[config.mk]
export PLATFORM = ihp-sg13g2
export DESIGN_NAME = turfio_cin_align_ctrl
export DESIGN_NICKNAME = d
export VERILOG_FILES = /design/src/rtl/turfio_align_pkg.sv /design/src/rtl/turfio_eye_tracker.sv /design/src/rtl/turfio_cin_align_ctrl.sv
export SDC_FILE = /design/constraint.sdc
export NUM_CORES = 1
export LEC_CHECK = 0
export ABC_AREA = 1
export BUFFER_PORTS_ARGS = -buffer_cell sg13g2_buf_2
export CAP_MARGIN = 40
export CORE_UTILIZATION = 60
export DETAILED_ROUTE_END_ITERATION = 10
export PLACE_DENSITY = 0.82
export SYNTH_ARGS = -nofsm -noshare
export SYNTH_HDL_FRONTEND = slang
export SYNTH_SLANG_ARGS = --single-unit
[constraint.sdc]
create_clock -name wb_clk_i -period 4.86 [get_ports wb_clk_i]
set_input_delay 0.972 -clock wb_clk_i [delete_from_list [all_inputs] [get_ports wb_clk_i]]
set_output_delay 0.972 -clock wb_clk_i [all_outputs]
set_load 0.01 [all_outputs]
[src/rtl/turfio_align_pkg.sv]
// Shared types and helpers for the CIN link-training sequencer.
//   state_t   : sequencer FSM states
//   ERR_*     : err_code_o encodings
//   rot_match : 1 when a nibble equals any rotation of the training pattern
package turfio_align_pkg;

   typedef enum logic [3:0] {
      S_IDLE, S_LOAD, S_SETTLE, S_CAPTURE, S_WAIT_ACK, S_NEXT,
      S_CENTER, S_SLIP_CAP, S_SLIP_WAIT, S_SLIP, S_DONE, S_ERR
   } state_t;

   localparam logic [1:0] ERR_NONE    = 2'd0;
   localparam logic [1:0] ERR_EYE     = 2'd1;
   localparam logic [1:0] ERR_SLIP    = 2'd2;
   localparam logic [1:0] ERR_TIMEOUT = 2'd3;

   // During the eye scan the word boundary is still arbitrary, so any
   // rotation of the training nibble counts as a clean sample.
   function automatic logic rot_match(input logic [3:0] d, input logic [3:0] p);
      return (d == p) || (d == {p[2:0], p[3]}) ||
             (d == {p[1:0], p[3:2]}) || (d == {p[0], p[3:1]});
   endfunction

endpackage

[src/rtl/turfio_eye_tracker.sv]
// Tracks runs of passing scan points and keeps the widest one.
//   clear      : forget everything (start of a new scan)
//   push/pass  : record one scan point at tap
//   finish     : fold the open run into the best result
//   best_start : first tap of widest run
//   best_width : width of widest run in taps
// Outputs already account for a still-open run, so the value seen in the
// same cycle as finish is the final one.
module turfio_eye_tracker
   import turfio_align_pkg::*;
#(
   parameter int DELAY_STEP = 8
) (
   input  logic       wb_clk_i,
   input  logic       wb_rst_n_i,
   input  logic       clear,
   input  logic       push,
   input  logic       pass,
   input  logic       finish,
   input  logic [8:0] tap,
   output logic [8:0] best_start,
   output logic [9:0] best_width
);

   logic [8:0] run_start, bst_start;
   logic [9:0] run_width, bst_width;
   logic       run_wins;

   // Strictly wider only: on a tie the earlier (lower tap) eye is kept.
   assign run_wins   = run_width > bst_width;
   assign best_start = run_wins ? run_start : bst_start;
   assign best_width = run_wins ? run_width : bst_width;

   always_ff @(posedge wb_clk_i or negedge wb_rst_n_i) begin
      if (!wb_rst_n_i) begin
         run_start <= '0;
         run_width <= '0;
         bst_start <= '0;
         bst_width <= '0;
      end else if (clear) begin
         run_start <= '0;
         run_width <= '0;
         bst_start <= '0;
         bst_width <= '0;
      end else if (push && pass) begin
         if (run_width == '0) run_start <= tap;
         run_width <= run_width + 10'(DELAY_STEP);
      end else if (push || finish) begin
         if (run_wins) begin
            bst_start <= run_start;
            bst_width <= run_width;
         end
         run_width <= '0;
      end
   end

endmodule

[src/rtl/turfio_cin_align_ctrl.sv]
// Automatic CIN link training: scans IDELAY taps, finds the widest passing
// eye, centres the delay, then bitslips until the training nibble aligns.
// Ports:
//   wb_clk_i, wb_rst_n_i        : clock, async active-low reset
//   start_i                     : one-cycle start (ignored while busy)
//   busy_o, done_o, err_o       : status; done/err held until next start
//   err_code_o                  : ERR_NONE/ERR_EYE/ERR_SLIP/ERR_TIMEOUT
//   en_vtc_o                    : IDELAY VTC enable (low while training)
//   delay_load_o, delay_cntvaluein_o : IDELAY load strobe and tap
//   capture_req_o, capture_ack_i, capture_data_i : capture handshake
//   bitslip_o                   : one-cycle bitslip strobe
//   eye_start_o, eye_width_o    : best eye geometry
//   scan_map_o                  : per-scan-point pass map, only when
//                                 TURFIO_ALIGN_SCAN_LOG_EN is defined
module turfio_cin_align_ctrl
   import turfio_align_pkg::*;
#(
   parameter logic [3:0] TRAIN_PATTERN = 4'h8,
   parameter int DELAY_STEP    = 8,
   parameter int MAX_TAP       = 511,
   parameter int SETTLE_CYCLES = 16,
   parameter int NUM_SAMPLES   = 4,
   parameter int MIN_EYE       = 32,
   parameter int ACK_TIMEOUT   = 1024
) (
   input  logic       wb_clk_i,
   input  logic       wb_rst_n_i,
   input  logic       start_i,
   output logic       busy_o,
   output logic       done_o,
   output logic       err_o,
   output logic [1:0] err_code_o,
   output logic       en_vtc_o,
   output logic       delay_load_o,
   output logic [8:0] delay_cntvaluein_o,
   output logic       capture_req_o,
   input  logic       capture_ack_i,
   input  logic [3:0] capture_data_i,
   output logic       bitslip_o,
   output logic [8:0] eye_start_o,
   output logic [9:0] eye_width_o
`ifdef TURFIO_ALIGN_SCAN_LOG_EN
   ,output logic [63:0] scan_map_o
`endif
);

   localparam int STEP_SH = $clog2(DELAY_STEP);

   state_t     state_q, state_d;
   logic [8:0] tap_q;
   logic [15:0] settle_cnt, to_cnt;
   logic [7:0] good_cnt;
   logic [2:0] slip_cnt;
   logic       pass_q, slip_phase_q;

   logic       start_ok, ack_good, settle_end, to_end, last_pt, eye_ok;
   logic [9:0] tap_nxt, ctr;
   logic [8:0] ctr_clamped, trk_start;
   logic [9:0] trk_width;

   assign start_ok   = start_i && (state_q inside {S_IDLE, S_DONE, S_ERR});
   assign ack_good   = rot_match(capture_data_i, TRAIN_PATTERN);
   assign settle_end = settle_cnt == 16'(SETTLE_CYCLES - 1);
   assign to_end     = to_cnt == 16'(ACK_TIMEOUT - 1);
   // 10-bit sum so the last scan point never wraps back to tap 0.
   assign tap_nxt    = {1'b0, tap_q} + 10'(DELAY_STEP);
   assign last_pt    = tap_nxt > 10'(MAX_TAP);
   assign eye_ok     = trk_width >= 10'(MIN_EYE);
   assign ctr        = {1'b0, trk_start} + {1'b0, trk_width[9:1]};
   assign ctr_clamped = (ctr > 10'(MAX_TAP)) ? 9'(MAX_TAP) : ctr[8:0];

   turfio_eye_tracker #(.DELAY_STEP(DELAY_STEP)) u_trk (
      .wb_clk_i   (wb_clk_i),
      .wb_rst_n_i (wb_rst_n_i),
      .clear      (start_ok),
      .push       (state_q == S_NEXT),
      .pass       (pass_q),
      .finish     (state_q == S_CENTER),
      .tap        (tap_q),
      .best_start (trk_start),
      .best_width (trk_width)
   );

   always_ff @(posedge wb_clk_i or negedge wb_rst_n_i) begin
      if (!wb_rst_n_i) state_q <= S_IDLE;
      else             state_q <= state_d;
   end

   always_comb begin
      state_d       = state_q;
      busy_o        = 1'b1;
      done_o        = 1'b0;
      err_o         = 1'b0;
      en_vtc_o      = 1'b0;
      delay_load_o  = 1'b0;
      capture_req_o = 1'b0;
      bitslip_o     = 1'b0;
      case (state_q)
         S_IDLE, S_DONE, S_ERR: begin
            busy_o   = 1'b0;
            en_vtc_o = 1'b1;
            done_o   = state_q == S_DONE;
            err_o    = state_q == S_ERR;
            if (start_i) state_d = S_LOAD;
         end
         S_LOAD: begin
            delay_load_o = 1'b1;
            state_d      = S_SETTLE;
         end
         S_SETTLE:
            if (settle_end) state_d = slip_phase_q ? S_SLIP_CAP : S_CAPTURE;
         S_CAPTURE: begin
            capture_req_o = 1'b1;
            state_d       = S_WAIT_ACK;
         end
         S_WAIT_ACK:
            if (capture_ack_i) begin
               if (!ack_good || good_cnt == 8'(NUM_SAMPLES - 1)) state_d = S_NEXT;
               else                                              state_d = S_CAPTURE;
            end else if (to_end) state_d = S_ERR;
         S_NEXT:
            state_d = last_pt ? S_CENTER : S_LOAD;
         S_CENTER:
            state_d = eye_ok ? S_LOAD : S_ERR;
         S_SLIP_CAP: begin
            capture_req_o = 1'b1;
            state_d       = S_SLIP_WAIT;
         end
         S_SLIP_WAIT:
            if (capture_ack_i) begin
               if (capture_data_i == TRAIN_PATTERN) state_d = S_DONE;
               else if (slip_cnt == 3'd4)           state_d = S_ERR;
               else                                 state_d = S_SLIP;
            end else if (to_end) state_d = S_ERR;
         S_SLIP: begin
            bitslip_o = 1'b1;
            state_d   = S_SETTLE;
         end
         default: state_d = S_IDLE;
      endcase
   end

   always_ff @(posedge wb_clk_i or negedge wb_rst_n_i) begin
      if (!wb_rst_n_i) begin
         tap_q        <= '0;
         settle_cnt   <= '0;
         to_cnt       <= '0;
         good_cnt     <= '0;
         slip_cnt     <= '0;
         pass_q       <= 1'b0;
         slip_phase_q <= 1'b0;
         err_code_o   <= ERR_NONE;
         eye_start_o  <= '0;
         eye_width_o  <= '0;
      end else begin
         settle_cnt <= (state_q == S_SETTLE) ? settle_cnt + 16'd1 : '0;
         // Restarts from zero on every entry into a wait state.
         to_cnt <= (state_q inside {S_WAIT_ACK, S_SLIP_WAIT}) ? to_cnt + 16'd1 : '0;
         case (state_q)
            S_IDLE, S_DONE, S_ERR:
               if (start_i) begin
                  tap_q        <= '0;
                  good_cnt     <= '0;
                  slip_cnt     <= '0;
                  slip_phase_q <= 1'b0;
                  err_code_o   <= ERR_NONE;
                  eye_start_o  <= '0;
                  eye_width_o  <= '0;
               end
            S_WAIT_ACK:
               if (capture_ack_i) begin
                  if (!ack_good) begin
                     pass_q   <= 1'b0;
                     good_cnt <= '0;
                  end else if (good_cnt == 8'(NUM_SAMPLES - 1)) begin
                     pass_q   <= 1'b1;
                     good_cnt <= '0;
                  end else begin
                     good_cnt <= good_cnt + 8'd1;
                  end
               end else if (to_end) err_code_o <= ERR_TIMEOUT;
            S_NEXT:
               if (!last_pt) tap_q <= tap_nxt[8:0];
            S_CENTER: begin
               eye_start_o <= trk_start;
               eye_width_o <= trk_width;
               if (!eye_ok) err_code_o <= ERR_EYE;
               else begin
                  tap_q        <= ctr_clamped;
                  slip_phase_q <= 1'b1;
               end
            end
            S_SLIP_WAIT:
               if (capture_ack_i) begin
                  if (capture_data_i != TRAIN_PATTERN && slip_cnt == 3'd4)
                     err_code_o <= ERR_SLIP;
               end else if (to_end) err_code_o <= ERR_TIMEOUT;
            S_SLIP:
               slip_cnt <= slip_cnt + 3'd1;
            default: ;
         endcase
      end
   end

   assign delay_cntvaluein_o = tap_q;

`ifdef TURFIO_ALIGN_SCAN_LOG_EN
   logic [63:0] scan_map_q;
   logic [5:0]  pt_idx;

   assign pt_idx = 6'(tap_q >> STEP_SH);

   always_ff @(posedge wb_clk_i or negedge wb_rst_n_i) begin
      if (!wb_rst_n_i)                                  scan_map_q <= '0;
      else if (start_ok)                                scan_map_q <= '0;
      else if (state_q == S_NEXT && pass_q)             scan_map_q[pt_idx] <= 1'b1;
   end

   assign scan_map_o = scan_map_q;
`endif

endmodule

# Word level (Yosys, flattened, before mapping)
# Index checks and enable logic that the tools add are counted.
dict set report word_totals {
  ff_bits 117
  latchBits 0
  ram_bits 0
  mem_bits_ro 0
  input_bits 8
  mem_count 0
}
dict set report classes {
  add_sub_neg 7
  multipliers 0
  n_div 0
  n_lt_le_gt_ge 4
  n_eq_ne 30
  shifts 0
  mux 62
  n_bitwise 0
  n_reduce_logical 35
}
# cell n
set ops {}
lappend ops {{$mux W9} 11}
lappend ops {{$mux W10} 8}
lappend ops {{$pmux W4 S9} 1}
lappend ops {{$add A16 B1 Y16 const B} 2}
lappend ops {{$mux W16} 2}
lappend ops {{$mux W8} 4}
lappend ops {{$pmux W9 S3} 1}
lappend ops {{$mux W4} 6}
lappend ops {{$eq A4 B3 Y1 const B} 5}
lappend ops {{$eq A4 B4 Y1 const B} 5}
lappend ops {{$gt A10 B9 Y1 const B} 2}
lappend ops {{$pmux W10 S2} 1}
lappend ops {{$pmux W9 S2} 1}
lappend ops {{$eq A16 B10 Y1 const B} 1}
lappend ops {{$eq A16 B4 Y1 const B} 1}
lappend ops {{$mux W2} 8}
lappend ops {{$ne A2 B2 Y1 const B} 8}
lappend ops {{$pmux W8 S2} 1}
lappend ops {{$reduce_bool A2 Y1} 7}
lappend ops {{$eq A4 B2 Y1 const B} 3}
lappend ops {{$mux W3} 4}
lappend ops {{$mux W1} 11}
lappend ops {{$add A10 B4 Y10 const B} 1}
lappend ops {{$add A9 B4 Y10 const B} 1}
lappend ops {{other kinds (27)} 43}

# Depth between registers and ports, before layout
# Gate-level depths: netlist of the first run.
dict set report depth {
  ltp_word 9
  ltp_mapped 26
  depth_no_buf 26
}

# Modules after synthesis
# Synthesis of the first run repeated with hierarchy kept, for this count alone.
dict set report unflattened {
  hier_cells 792
  area_unflattened_um2 11118.5
}
# mod n_inst cells_per_inst area_each_um2
set by_module_without_submodules {}
lappend by_module_without_submodules {turfio_cin_align_ctrl 1 540 7642.1}
lappend by_module_without_submodules {turfio_eye_tracker 1 252 3476.4}

# Least setup slack after synthesis of the first run
# Ideal clock, no wire load.
dict set report synth_path {
  path_kind {input to register}
  from {input port start_i}
  to {register u_trk.bst_width[9]}
  t_arrival_ps 1966
  t_required_ps 4730
  path_slack_ps 2764
  path_stages 11
  path_buffers 1
  cell_sequence {inv_1 -> nor2_1 -> nor2_1 -> inv_1 -> nor2_1 -> nor2_2 -> inv_1 -> nor2_1 -> inv_1 -> buf_1 -> a21oi_1}
}
dict set report synth_via {
  elab_chain_cells 3
}
# element line_no
set synth_lines {}
lappend synth_lines {{start, declared} turfio_cin_align_ctrl.sv:28} ;# input logic start_i,
lappend synth_lines {{$logic_and A1 B1 Y1 (*)} turfio_cin_align_ctrl.sv:61} ;# assign start_ok = start_i && (state_q inside {S_IDLE, S_DONE, S_ERR});
lappend synth_lines {{$ne A2 B2 Y1 (no source line) / $reduce_bool A2 Y1 (equally long branches)} -}
lappend synth_lines {{$reduce_and A2 Y1 (no source line)} -}
lappend synth_lines {{end signal, assigned} turfio_eye_tracker.sv:51} ;# bst_width <= run_width;
lappend synth_lines {{end, declared} turfio_eye_tracker.sv:26} ;# logic [9:0] run_width, bst_width;
# Every way passes the cells marked *; elsewhere a longest branch is shown, timed or not.
# A chain may end at the register's enable or synchronous reset.

# Final worst setup path of the first run
dict set report layout_path {
  from {register u_trk.run_width[9]}
  to {register tap_q[7] (netlist: delay_cntvaluein_o[7])}
}
dict set report layout_via {
  elab_chain_cells 7
}
# element line_no
set layout_lines {}
lappend layout_lines {{start, declared} turfio_eye_tracker.sv:26}
lappend layout_lines {{start signal, assigned} turfio_eye_tracker.sv:47} ;# run_width <= run_width + 10'(DELAY_STEP);
lappend layout_lines {{$gt A10 B10 Y1} turfio_eye_tracker.sv:30} ;# assign run_wins = run_width > bst_width;
lappend layout_lines {{$mux W9 / $mux W10 (equally long branches)} -}
lappend layout_lines {{$add A9 B9 Y10} turfio_cin_align_ctrl.sv:69} ;# assign ctr = {1'b0, trk_start} + {1'b0, trk_width[9:1]};
lappend layout_lines {{$gt A10 B9 Y1} turfio_cin_align_ctrl.sv:70} ;# assign ctr_clamped = (ctr > 10'(MAX_TAP)) ? 9'(MAX_TAP) : ctr[8:0];
lappend layout_lines {{$mux W9} turfio_cin_align_ctrl.sv:70}
lappend layout_lines {{$mux W9} turfio_cin_align_ctrl.sv:187} ;# if (!eye_ok) err_code_o <= ERR_EYE;
lappend layout_lines {{$pmux W9 S3} turfio_cin_align_ctrl.sv:159} ;# case (state_q)
lappend layout_lines {{end signal, assigned} turfio_cin_align_ctrl.sv:183} ;# if (!last_pt) tap_q <= tap_nxt[8:0];
lappend layout_lines {{end signal, assigned} turfio_cin_align_ctrl.sv:189} ;# tap_q <= ctr_clamped;
lappend layout_lines {{end, declared} turfio_cin_align_ctrl.sv:50} ;# logic [8:0] tap_q;
# Parallel ways exist; a longest one is shown, timed or not. The select of a mux whose other input is x is not followed.

==> flow_summary.yaml, run 1 <==
cells_and_area:
  final.fill_count: 813
  final_common_cell: "nand2_1"
  syn2layout_area_growth_pct: 13.7
  drive_above_1_share: 0.128
  mostFrequentLayoutCells: "nand2_1, dfrbpq_1, inv_1"
  fin_nets: 862
  diodes: 0
floorplan:
  boundaryPins: 45
  design.die.area_mm2: 0.0282
  die_x_um: 168
  tap-cell-count: 0
  core_area_mm2: 0.0170
  start_util: 0.622
  die_h_um: 168
  rows: 34
setup_path:
  max_stage_delay_ns: 0.24
  crit_slowest_cell: "dfrbpq_1"
  ff2ff_setup_slack_ns: 2.31
  cp-end-kind: "flip-flop"
  cp-start-kind: "flip-flop"
  cp_cell_sequence: "xnor2_1, nand2_1, nor2_1, nand2_1, nand2_2, buf_1, buf_1, buf_1, nand2b_1, o21ai_1, xor2_1, nand3_1, nand3_1, nand3_1, nand2_2, nand2_2, buf_1, nand2_1, nand2_1, a21oi_2"
  worstPathMaxFanout: 8
  crit_buf_inv: 4
  crit_type: "flip-flop to flip-flop"
  cp_top_family: "simple AND/OR/NAND/NOR gates"
  required_ns: 5.17
  crit_arrival_ns: 2.86
global_routing:
  antenna_found_initial: 0
  grt_pass1_vias: 5199
  grt-ovfl-total: 0
  grt_max_degree: 17
  grtUsageTotal: 0.0974
  grt_pass1_wl_um: 32100
clock_network:
  hold_buffers: 0
  clk_pin_slew_worst_paths_ns: 0.04
  cts_sinks: 114
  cts_root_buffer: "buf_4"
  numCtsBuffers: 49
  htree_levels: 5
  clockBufferDepth: 3
  clock_latency_ns: 0.43
  cts_tree: "built"
  cts-resized-gates: 0
  cts_setup_buffers: 0
synthesis:
  yosys.area_share.simple: 0.288
  synth_seq_cells: 114
  yosysSeqAreaShare: 0.528
  synth.distinct_cells: 29
  synth_cells: 737
  muxShareOfSynthArea: 0
  synthXorXnorAreaFrac: 0.0137
  synth_area_mm2: 0.0106
  syn_area_per_cell_um2: 14.4
  synth_compound_area_frac: 0.103
  synth_comb_area_leader: "simple AND/OR/NAND/NOR gates"
  ys_warn_count: 1
  syn_nets: 745
timing:
  relSlewSlack: 0.849
  fin_tns_setup_ns: 0
  fmax_mhz: 392
  grt_setup_unrepaired: "no"
  finalClockSkew_ns: 0.0128
  post-route-period-util: 0.525
  hold_viol_final: 0
  slew_violations: 0
  holdWs_ns: 0.270
  tightest_slew_ns: 0.378
  fin_crit_ns: 2.55
  setup_viol: 0
  drv_fanout: 1
drt:
  drc: 0
  wl_per_cell_um: 22.6
  via_per_inst: 6.02
  drt_iter0_markers: 361
  num_vias: 5212
  metal4_length_um: 918
  drt-pass1-iter-count: 4
  antenna_left: 0
  wl_metal2_um: 10400
  drt-total-wl_um: 19600
  metal3WireLength_um: 8300
power:
  p_leak_nw: 375
  power_density_mw_per_mm2: 275
  ir_worst_vdd_uv: 3720
  power.total_mw: 3.31
placed_design:
  dp_hpwl_um: 14900
  gp_congestion: 0.489
  io_buffers: 44
worst_hold_path:
  hold_path.class: "flip-flop to flip-flop"
outcome:
  status: "finished, violations left"
  failed_checks: "fanout limit"
run:
  maxCapViolCount: 0
where the power goes:
group | internal, mW | switching (mW) | total, mW
Clock | 0.497 | 0.299 | 0.796
Combinational | 0.295 | 0.546 | 0.841
Sequential | 1.58 | 0.0919 | 1.68
Total | 2.38 | 0.937 | 3.31
cell families after synthesis:
| group | after synthesis |
|---|---|
| XOR/XNOR | 10 |
| flip-flops | 114 |
| AND/OR/NAND/NOR | 382 |
| AO/OA/AOI/OAI | 113 |
| buffers and inverters | 118 |
worst register-to-register path, delay by kind of cell (launching register included):
kind,cells,stage delay (ns)
xor+xnor,2,0.32
simple gates,12,1.02
flops,1,0.24
compound gates,2,0.19
buf+inv,4,0.66
stage by stage:
step           utilization  setup WS (ns)  cells  cell area (um2)
4_1_cts              0.707           2.35    866            12000
2_1_floorplan            -           2.76    737            10600
5_1_grt              0.707           2.10    866            12000
3_3_place_gp         0.652           2.43    803            11100
3_5_place_dp         0.652           2.32    803            11100
6_report             0.707           2.31    866            12000
sequential cells by signal, indices dropped and copies added (netlist names):
name                flops
u_trk.run_start         9
settle_cnt             16
state_q                 4
slip_phase_q            1
eye_width_o            10
u_trk.run_width         7
slip_cnt                3
good_cnt                8
to_cnt                 16
delay_cntvaluein_o      9
err_code_o              2
u_trk.bst_start         9
pass_q                  1
eye_start_o             9
u_trk.bst_width        10
final timing paths:
path,cells after the start,to,startpoint
max,20,delay_cntvaluein_o[7],u_trk.run_width[9]
min,1,to_cnt[0],to_cnt[0]
max reg2reg,20,delay_cntvaluein_o[7],u_trk.run_width[9]
min reg2reg,1,to_cnt[0],to_cnt[0]
max in group asynchronous,5,eye_start_o[4],wb_rst_n_i
min in group asynchronous,1,state_q[1],wb_rst_n_i
area by class of cell:
| cell class | instances | area [um2] | share of cell area |
|---|---|---|---|
| clock inverters | 14 | 76.2 | 0.00633 |
| multi-input cells | 505 | 4290 | 0.356 |
| clock buffers | 49 | 856 | 0.0711 |
| inverters | 101 | 553 | 0.0460 |
| repair buffers | 83 | 682 | 0.0567 |
| flip-flops and latches | 114 | 5580 | 0.464 |
routing by layer:
metal,share of wire,GRT usage
Metal2,0.53,0.256
Metal3,0.42,0.144
Metal4,0.047,0.00339
Metal5,0,0
synth_stat cells (all sizes together):
cell      n  area (um2)
nand4     6        65.3
inv     101         553
dfrbpq  114        5580
xnor2     5        72.6
nand2b   13         118
a21o      6        76.2
nor4      6        65.3
a221oi    1        14.5
nand3b    2        25.4
o21ai    73         662
and3      1        12.7
or2       2        18.1
a21oi    27         278
or4       1        14.5
nor2    111         816
buf      17         160
nand3    16         145
nor3     48         435
nand2   160        1190
a22oi     6        65.1
and2      4        36.3
nor2b    12         109
xor2      5        72.6
Note: power is estimated with default switching activity, not from simulation.
==> run 2: changes to the inputs <==
==> constraint.sdc (replaced) <==
create_clock -name wb_clk_i -period 2.6 [get_ports wb_clk_i]
set_input_delay 0.52 -clock wb_clk_i [delete_from_list [all_inputs] [get_ports wb_clk_i]]
set_output_delay 0.52 -clock wb_clk_i [all_outputs]
set_load 0.01 [all_outputs]
==> run 2 against run 1 <==
Against the previous run:
- the run still ends with fanout limit unresolved
- critical path type unchanged
- flip-flop and latch count is the same
- highest routed layer unchanged
- maximum frequency grew 7.8%
- combinational power grew 89%
- register-to-register slack lost 2.1 ns
- setup slack lost 2.1 ns
- via count grew 0.35%
- largest cell class unchanged
==> flow_summary.yaml, run 2 (synthesized netlist as in run 1, its figures left out) <==
setup_path:
  crit_slowest_cell: "dfrbpq_1"
  cp-end-kind: "flip-flop"
  worstPathMaxFanout: 8
  crit_arrival_ns: 2.68
  crit_top_cell: "nand2_2"
  crit_type: "flip-flop to flip-flop"
  cp-start-kind: "flip-flop"
  max_stage_delay_ns: 0.24
  cp_cell_sequence: "xnor2_1, nand2_1, nor2_1, nand2_1, nand2_2, buf_2, nand2b_1, o21ai_1, xor2_1, nand2_2, nand2_2, nand2_2, nand3_1, nand3_1, nand3_1, nand3_1, nand2_2, nand2_2, buf_1, nand2_1, nand2_1, a21oi_2"
  required_ns: 2.91
global_routing:
  grt_pass1_vias: 5175
  grt_pass1_wl_um: 32000
  grtUsageTotal: 0.0973
  globalRoutemetal4Util: 0.00291
  antenna_found_initial: 0
  use_metal3: 0.142
  grtUsagemetal2: 0.258
  grt_max_degree: 17
  grt.busiest_layer: "Metal2"
  grt-ovfl-total: 0
timing:
  setup_viol: 0
  fmax_mhz: 423
  fin_tns_setup_ns: 0
  relSlewSlack: 0.857
  post-route-period-util: 0.910
  fin_crit_ns: 2.37
  grt_setup_unrepaired: "no"
  drv_fanout: 1
  hold_viol_final: 0
  tightest_slew_ns: 0.360
  slew_violations: 0
  finalClockSkew_ns: 0.0109
cells_and_area:
  multi_input_area_mm2: 0.00429
  syn2layout_area_growth_pct: 14.2
  mostFrequentLayoutCells: "nand2_1, dfrbpq_1, inv_1"
  design_area_mm2: 0.0121
  final_common_cell: "nand2_1"
  largestRegisters: "settle_cnt (16), to_cnt (16)"
  fin_nets: 868
  drive_above_1_share: 0.131
  final.fill_count: 793
  diodes: 0
  seq_area_mm2: 0.00558
power:
  p_seq_frac: 0.504
  p_sw_mw: 1.76
  p_leak_nw: 375
  power.total_mw: 6.22
  p_sw_frac: 0.284
  power_density_mw_per_mm2: 514
  internal_power_mw: 4.45
  ir_worst_vdd_uv: 9870
  clkPwrFrac: 0.240
  p_comb_frac: 0.256
run:
  maxCapViolCount: 0
drt:
  via_per_inst: 6.00
  num_vias: 5230
  drt-total-wl_um: 19500
  wl_per_cell_um: 22.4
  drc: 0
  drt_iter0_markers: 324
  antenna_left: 0
  drt-pass1-iter-count: 5
floorplan:
  die_x_um: 168
  rows: 34
  design.die.area_mm2: 0.0282
  core_area_mm2: 0.0170
  boundaryPins: 45
  die_h_um: 168
  tap-cell-count: 0
  start_util: 0.622
outcome:
  failed_checks: "fanout limit"
  status: "finished, violations left"
placed_design:
  gp_congestion: 0.481
  dp_hpwl_um: 14800
  dpl_cell_area_mm2: 0.0111
  io_buffers: 44
clock_network:
  numCtsBuffers: 49
  cts_sinks: 114
  clock_latency_ns: 0.44
  htree_levels: 5
  clk_pin_slew_worst_paths_ns: 0.04
  cts_root_buffer: "buf_4"
  clockBufferDepth: 3
  cts_tree: "built"
worst_hold_path:
  hold_path.class: "flip-flop to flip-flop"
-- run 2: changes by cell type in the layout (fill, tap and decap cells not counted) --
| cell | delta |
|---|---|
| buf_2 | +3 |
| buf_1 | +3 |
-- run 2: area by class of cell --
type	count	area share
Sequential cell	114	0.462
Multi-Input combinational cell	505	0.355
Clock buffer	49	0.0708
Timing Repair Buffer	89	0.0605
Inverter	101	0.0458
Clock inverter	14	0.00630
-- run 2: what timing repair did --
action                     CTS  global route
hold buffers                 0             0
setup endpoints to repair    0             5
setup buffers                0             2
gates resized for setup      0             2
hold endpoints to repair     0             0
-- run 2: path summary, 6_finish.rpt --
| check | from | end | slack [ns] | cells after the start |
|---|---|---|---|---|
| worst min-delay path | settle_cnt[0] | settle_cnt[0] | 0.27 | 1 |
| worst min register to register | settle_cnt[0] | settle_cnt[0] | 0.27 | 1 |
| max in group asynchronous | wb_rst_n_i | eye_width_o[4] | 1.61 | 4 |
| min in group asynchronous | wb_rst_n_i | state_q[2] | 0.47 | 2 |
| worst max-delay path | u_trk.run_width[9] | delay_cntvaluein_o[4] | 0.23 | 22 |
| worst max register to register | u_trk.run_width[9] | delay_cntvaluein_o[4] | 0.23 | 22 |
-- run 2: critical path: cells and delay by family (launching register included) --
| family | cells | cell delay (ns) |
|---|---|---|
| xor gates and xnor gates | 2 | 0.32 |
| buffers and inverters | 2 | 0.26 |
| and+or+nand+nor | 16 | 1.26 |
| AOI/OAI and AO/OA | 2 | 0.17 |
| DFF | 1 | 0.24 |
-- run 2: routing by layer --
metal / share of wire / up-vias / wire length [um]
Metal2: 0.53 / 2370 / 10400
Metal5: 0 / - / 0
Metal4: 0.048 / 0 / 943
Metal3: 0.42 / 147 / 8160
Metal1: - / 2713 / -
-- run 2: metrics by stage --
stage	std cells	utilization	setup slack, ns	hold slack, ns
after global routing	872	0.710	0.00922	0.284
final	872	0.710	0.234	0.272
after CTS	870	0.709	0.201	0.270
after floorplan	737	-	0.627	0.246
after detailed placement	807	0.654	0.238	0.259
after global placement	807	0.654	0.376	0.256
-- run 2: power groups by stage --
stage | logic (mW) | registers [mW] | clock network [mW]
finish | 1.59 | 3.13 | 1.49
CTS | 1.58 | 3.13 | 1.50
global placement | 1.51 | 3.15 | 0
detailed placement | 1.57 | 3.16 | 0
floorplan | 1.02 | 3.14 | 0
global route | 1.77 | 3.17 | 1.61
==> run 3: changes to the inputs <==
--- a/config.mk
+++ b/config.mk
@@ -7,10 +7,11 @@
 export LEC_CHECK = 0
 export ABC_AREA = 1
 export BUFFER_PORTS_ARGS = -buffer_cell sg13g2_buf_2
-export CAP_MARGIN = 40
+export CAP_MARGIN = 25
 export CORE_UTILIZATION = 60
 export DETAILED_ROUTE_END_ITERATION = 10
 export PLACE_DENSITY = 0.82
+export RECOVER_POWER = 50
 export SYNTH_ARGS = -nofsm -noshare
 export SYNTH_HDL_FRONTEND = slang
 export SYNTH_SLANG_ARGS = --single-unit
==> run 3 against run 2 <==
Against the previous run:
- the run still ends with fanout limit unresolved
- non-clock buffer count did not move
- setup slack got worse by 0.0041 ns
- die area did not move
- cell area fell by 0.18%
- total power fell by 0.12%
- core utilization fell by 0.13 points
- critical path type unchanged
==> flow_summary.yaml, run 3 (synthesized netlist as in run 1, its figures left out) <==
floorplan:
  tap-cell-count: 0
  rows: 34
  die_h_um: 168
  start_util: 0.622
  design.die.area_mm2: 0.0282
  die_x_um: 168
  core_area_mm2: 0.0170
  boundaryPins: 45
timing:
  drv_fanout: 1
  setup_viol: 0
  fin_tns_setup_ns: 0
  post-route-period-util: 0.912
  slew_violations: 0
  fmax_mhz: 422
  hold_viol_final: 0
  relSlewSlack: 0.856
  grt_setup_unrepaired: "no"
  fin_crit_ns: 2.37
  setup_ws_ns: 0.230
  tightest_slew_ns: 0.360
  finalClockSkew_ns: 0.00885
  holdWs_ns: 0.272
clock_network:
  cts_tree: "built"
  numCtsBuffers: 49
  clock_latency_ns: 0.43
  clk_pin_slew_worst_paths_ns: 0.04
  cts_root_buffer: "buf_4"
  htree_levels: 5
  cts_sinks: 114
  clockBufferDepth: 3
outcome:
  failed_checks: "fanout limit"
  status: "finished, violations left"
drt:
  wl_per_cell_um: 22.3
  drt_iter0_markers: 346
  num_vias: 5227
  antenna_left: 0
  drc: 0
  via_per_inst: 5.99
  drt-pass1-iter-count: 5
  drt-total-wl_um: 19500
cells_and_area:
  syn2layout_area_growth_pct: 14.0
  diodes: 0
  fin_util: 0.709
  largestRegisters: "settle_cnt (16), to_cnt (16)"
  final.fill_count: 803
  mostFrequentLayoutCells: "nand2_1, dfrbpq_1, inv_1"
  fin_nets: 868
  drive_above_1_share: 0.117
  design_area_mm2: 0.0121
  final_common_cell: "nand2_1"
global_routing:
  grtUsageTotal: 0.0973
  grt_pass1_wl_um: 32000
  grt-ovfl-total: 0
  grt_pass1_vias: 5175
  grt_max_degree: 17
  antenna_found_initial: 0
setup_path:
  cp-start-kind: "flip-flop"
  crit_type: "flip-flop to flip-flop"
  cp-end-kind: "flip-flop"
  worstPathMaxFanout: 8
  required_ns: 2.92
  crit_arrival_ns: 2.69
worst_hold_path:
  hold_path.class: "flip-flop to flip-flop"
power:
  ir_worst_vdd_uv: 9900
  power_density_mw_per_mm2: 514
  p_leak_nw: 374
placed_design:
  dp_hpwl_um: 14800
  gp_congestion: 0.481
  place_ws_ns: 0.238
  io_buffers: 44
  dpl_cell_area_mm2: 0.0111
run:
  maxCapViolCount: 0
[run 3: through the flow]
step | std cells | total power, mW
5_1_grt | 872 | 6.54
3_3_place_gp | 807 | 4.66
2_1_floorplan | 737 | 4.16
3_5_place_dp | 807 | 4.72
4_1_cts | 870 | 6.21
6_report | 872 | 6.21
[run 3: critical path, cell delays in order (launching register included)]
cell	delay, ns
dfrbpq_1	0.24
xnor2_1	0.13
nand2_1	0.09
nor2_1	0.07
nand2_1	0.10
nand2_2	0.10
buf_2	0.14
nand2b_1	0.07
o21ai_1	0.11
xor2_1	0.20
nand2_2	0.08
nand2_2	0.05
nand2_2	0.05
nand3_1	0.06
nand3_1	0.13
nand3_1	0.08
nand3_1	0.13
nand2_2	0.06
nand2_2	0.08
buf_1	0.12
nand2_1	0.05
nand2_1	0.06
a21oi_2	0.06
[run 3: power by group]
group	switching [mW]	internal, mW
registers	0.173	2.96
logic	1.03	0.552
clock network	0.564	0.929
[run 3: layer usage]
layer	routed length, um	track usage
Metal4	1010	0.00291
Metal3	8110	0.142
Metal5	0	0
Metal2	10400	0.258
[run 3: timing repair]
item	CTS	global route
setup buffers	0	2
gates resized for setup	0	2
hold buffers	0	0
endpoints found under the setup margin	0	5
[run 3: final timing paths]
check / startpoint / to / slack (ns) / cells after the start
max in group asynchronous: wb_rst_n_i / eye_width_o[4] / 1.46 / 4
min in group asynchronous: wb_rst_n_i / settle_cnt[2] / 0.54 / 2
setup reg to reg: u_trk.run_width[9] / delay_cntvaluein_o[4] / 0.23 / 22
hold reg to reg: settle_cnt[0] / settle_cnt[0] / 0.27 / 1
hold / removal: settle_cnt[0] / settle_cnt[0] / 0.27 / 1
setup / recovery: u_trk.run_width[9] / delay_cntvaluein_o[4] / 0.23 / 22
[run 3: cell type report]
type / count / area [um2] / share of cell area
flip-flops and latches: 114 / 5580 / 0.463
multi-input cells: 505 / 4290 / 0.355
clock buffers: 49 / 856 / 0.0710
repair buffers: 89 / 709 / 0.0588
inverters: 101 / 553 / 0.0459
clock inverters: 14 / 76.2 / 0.00631
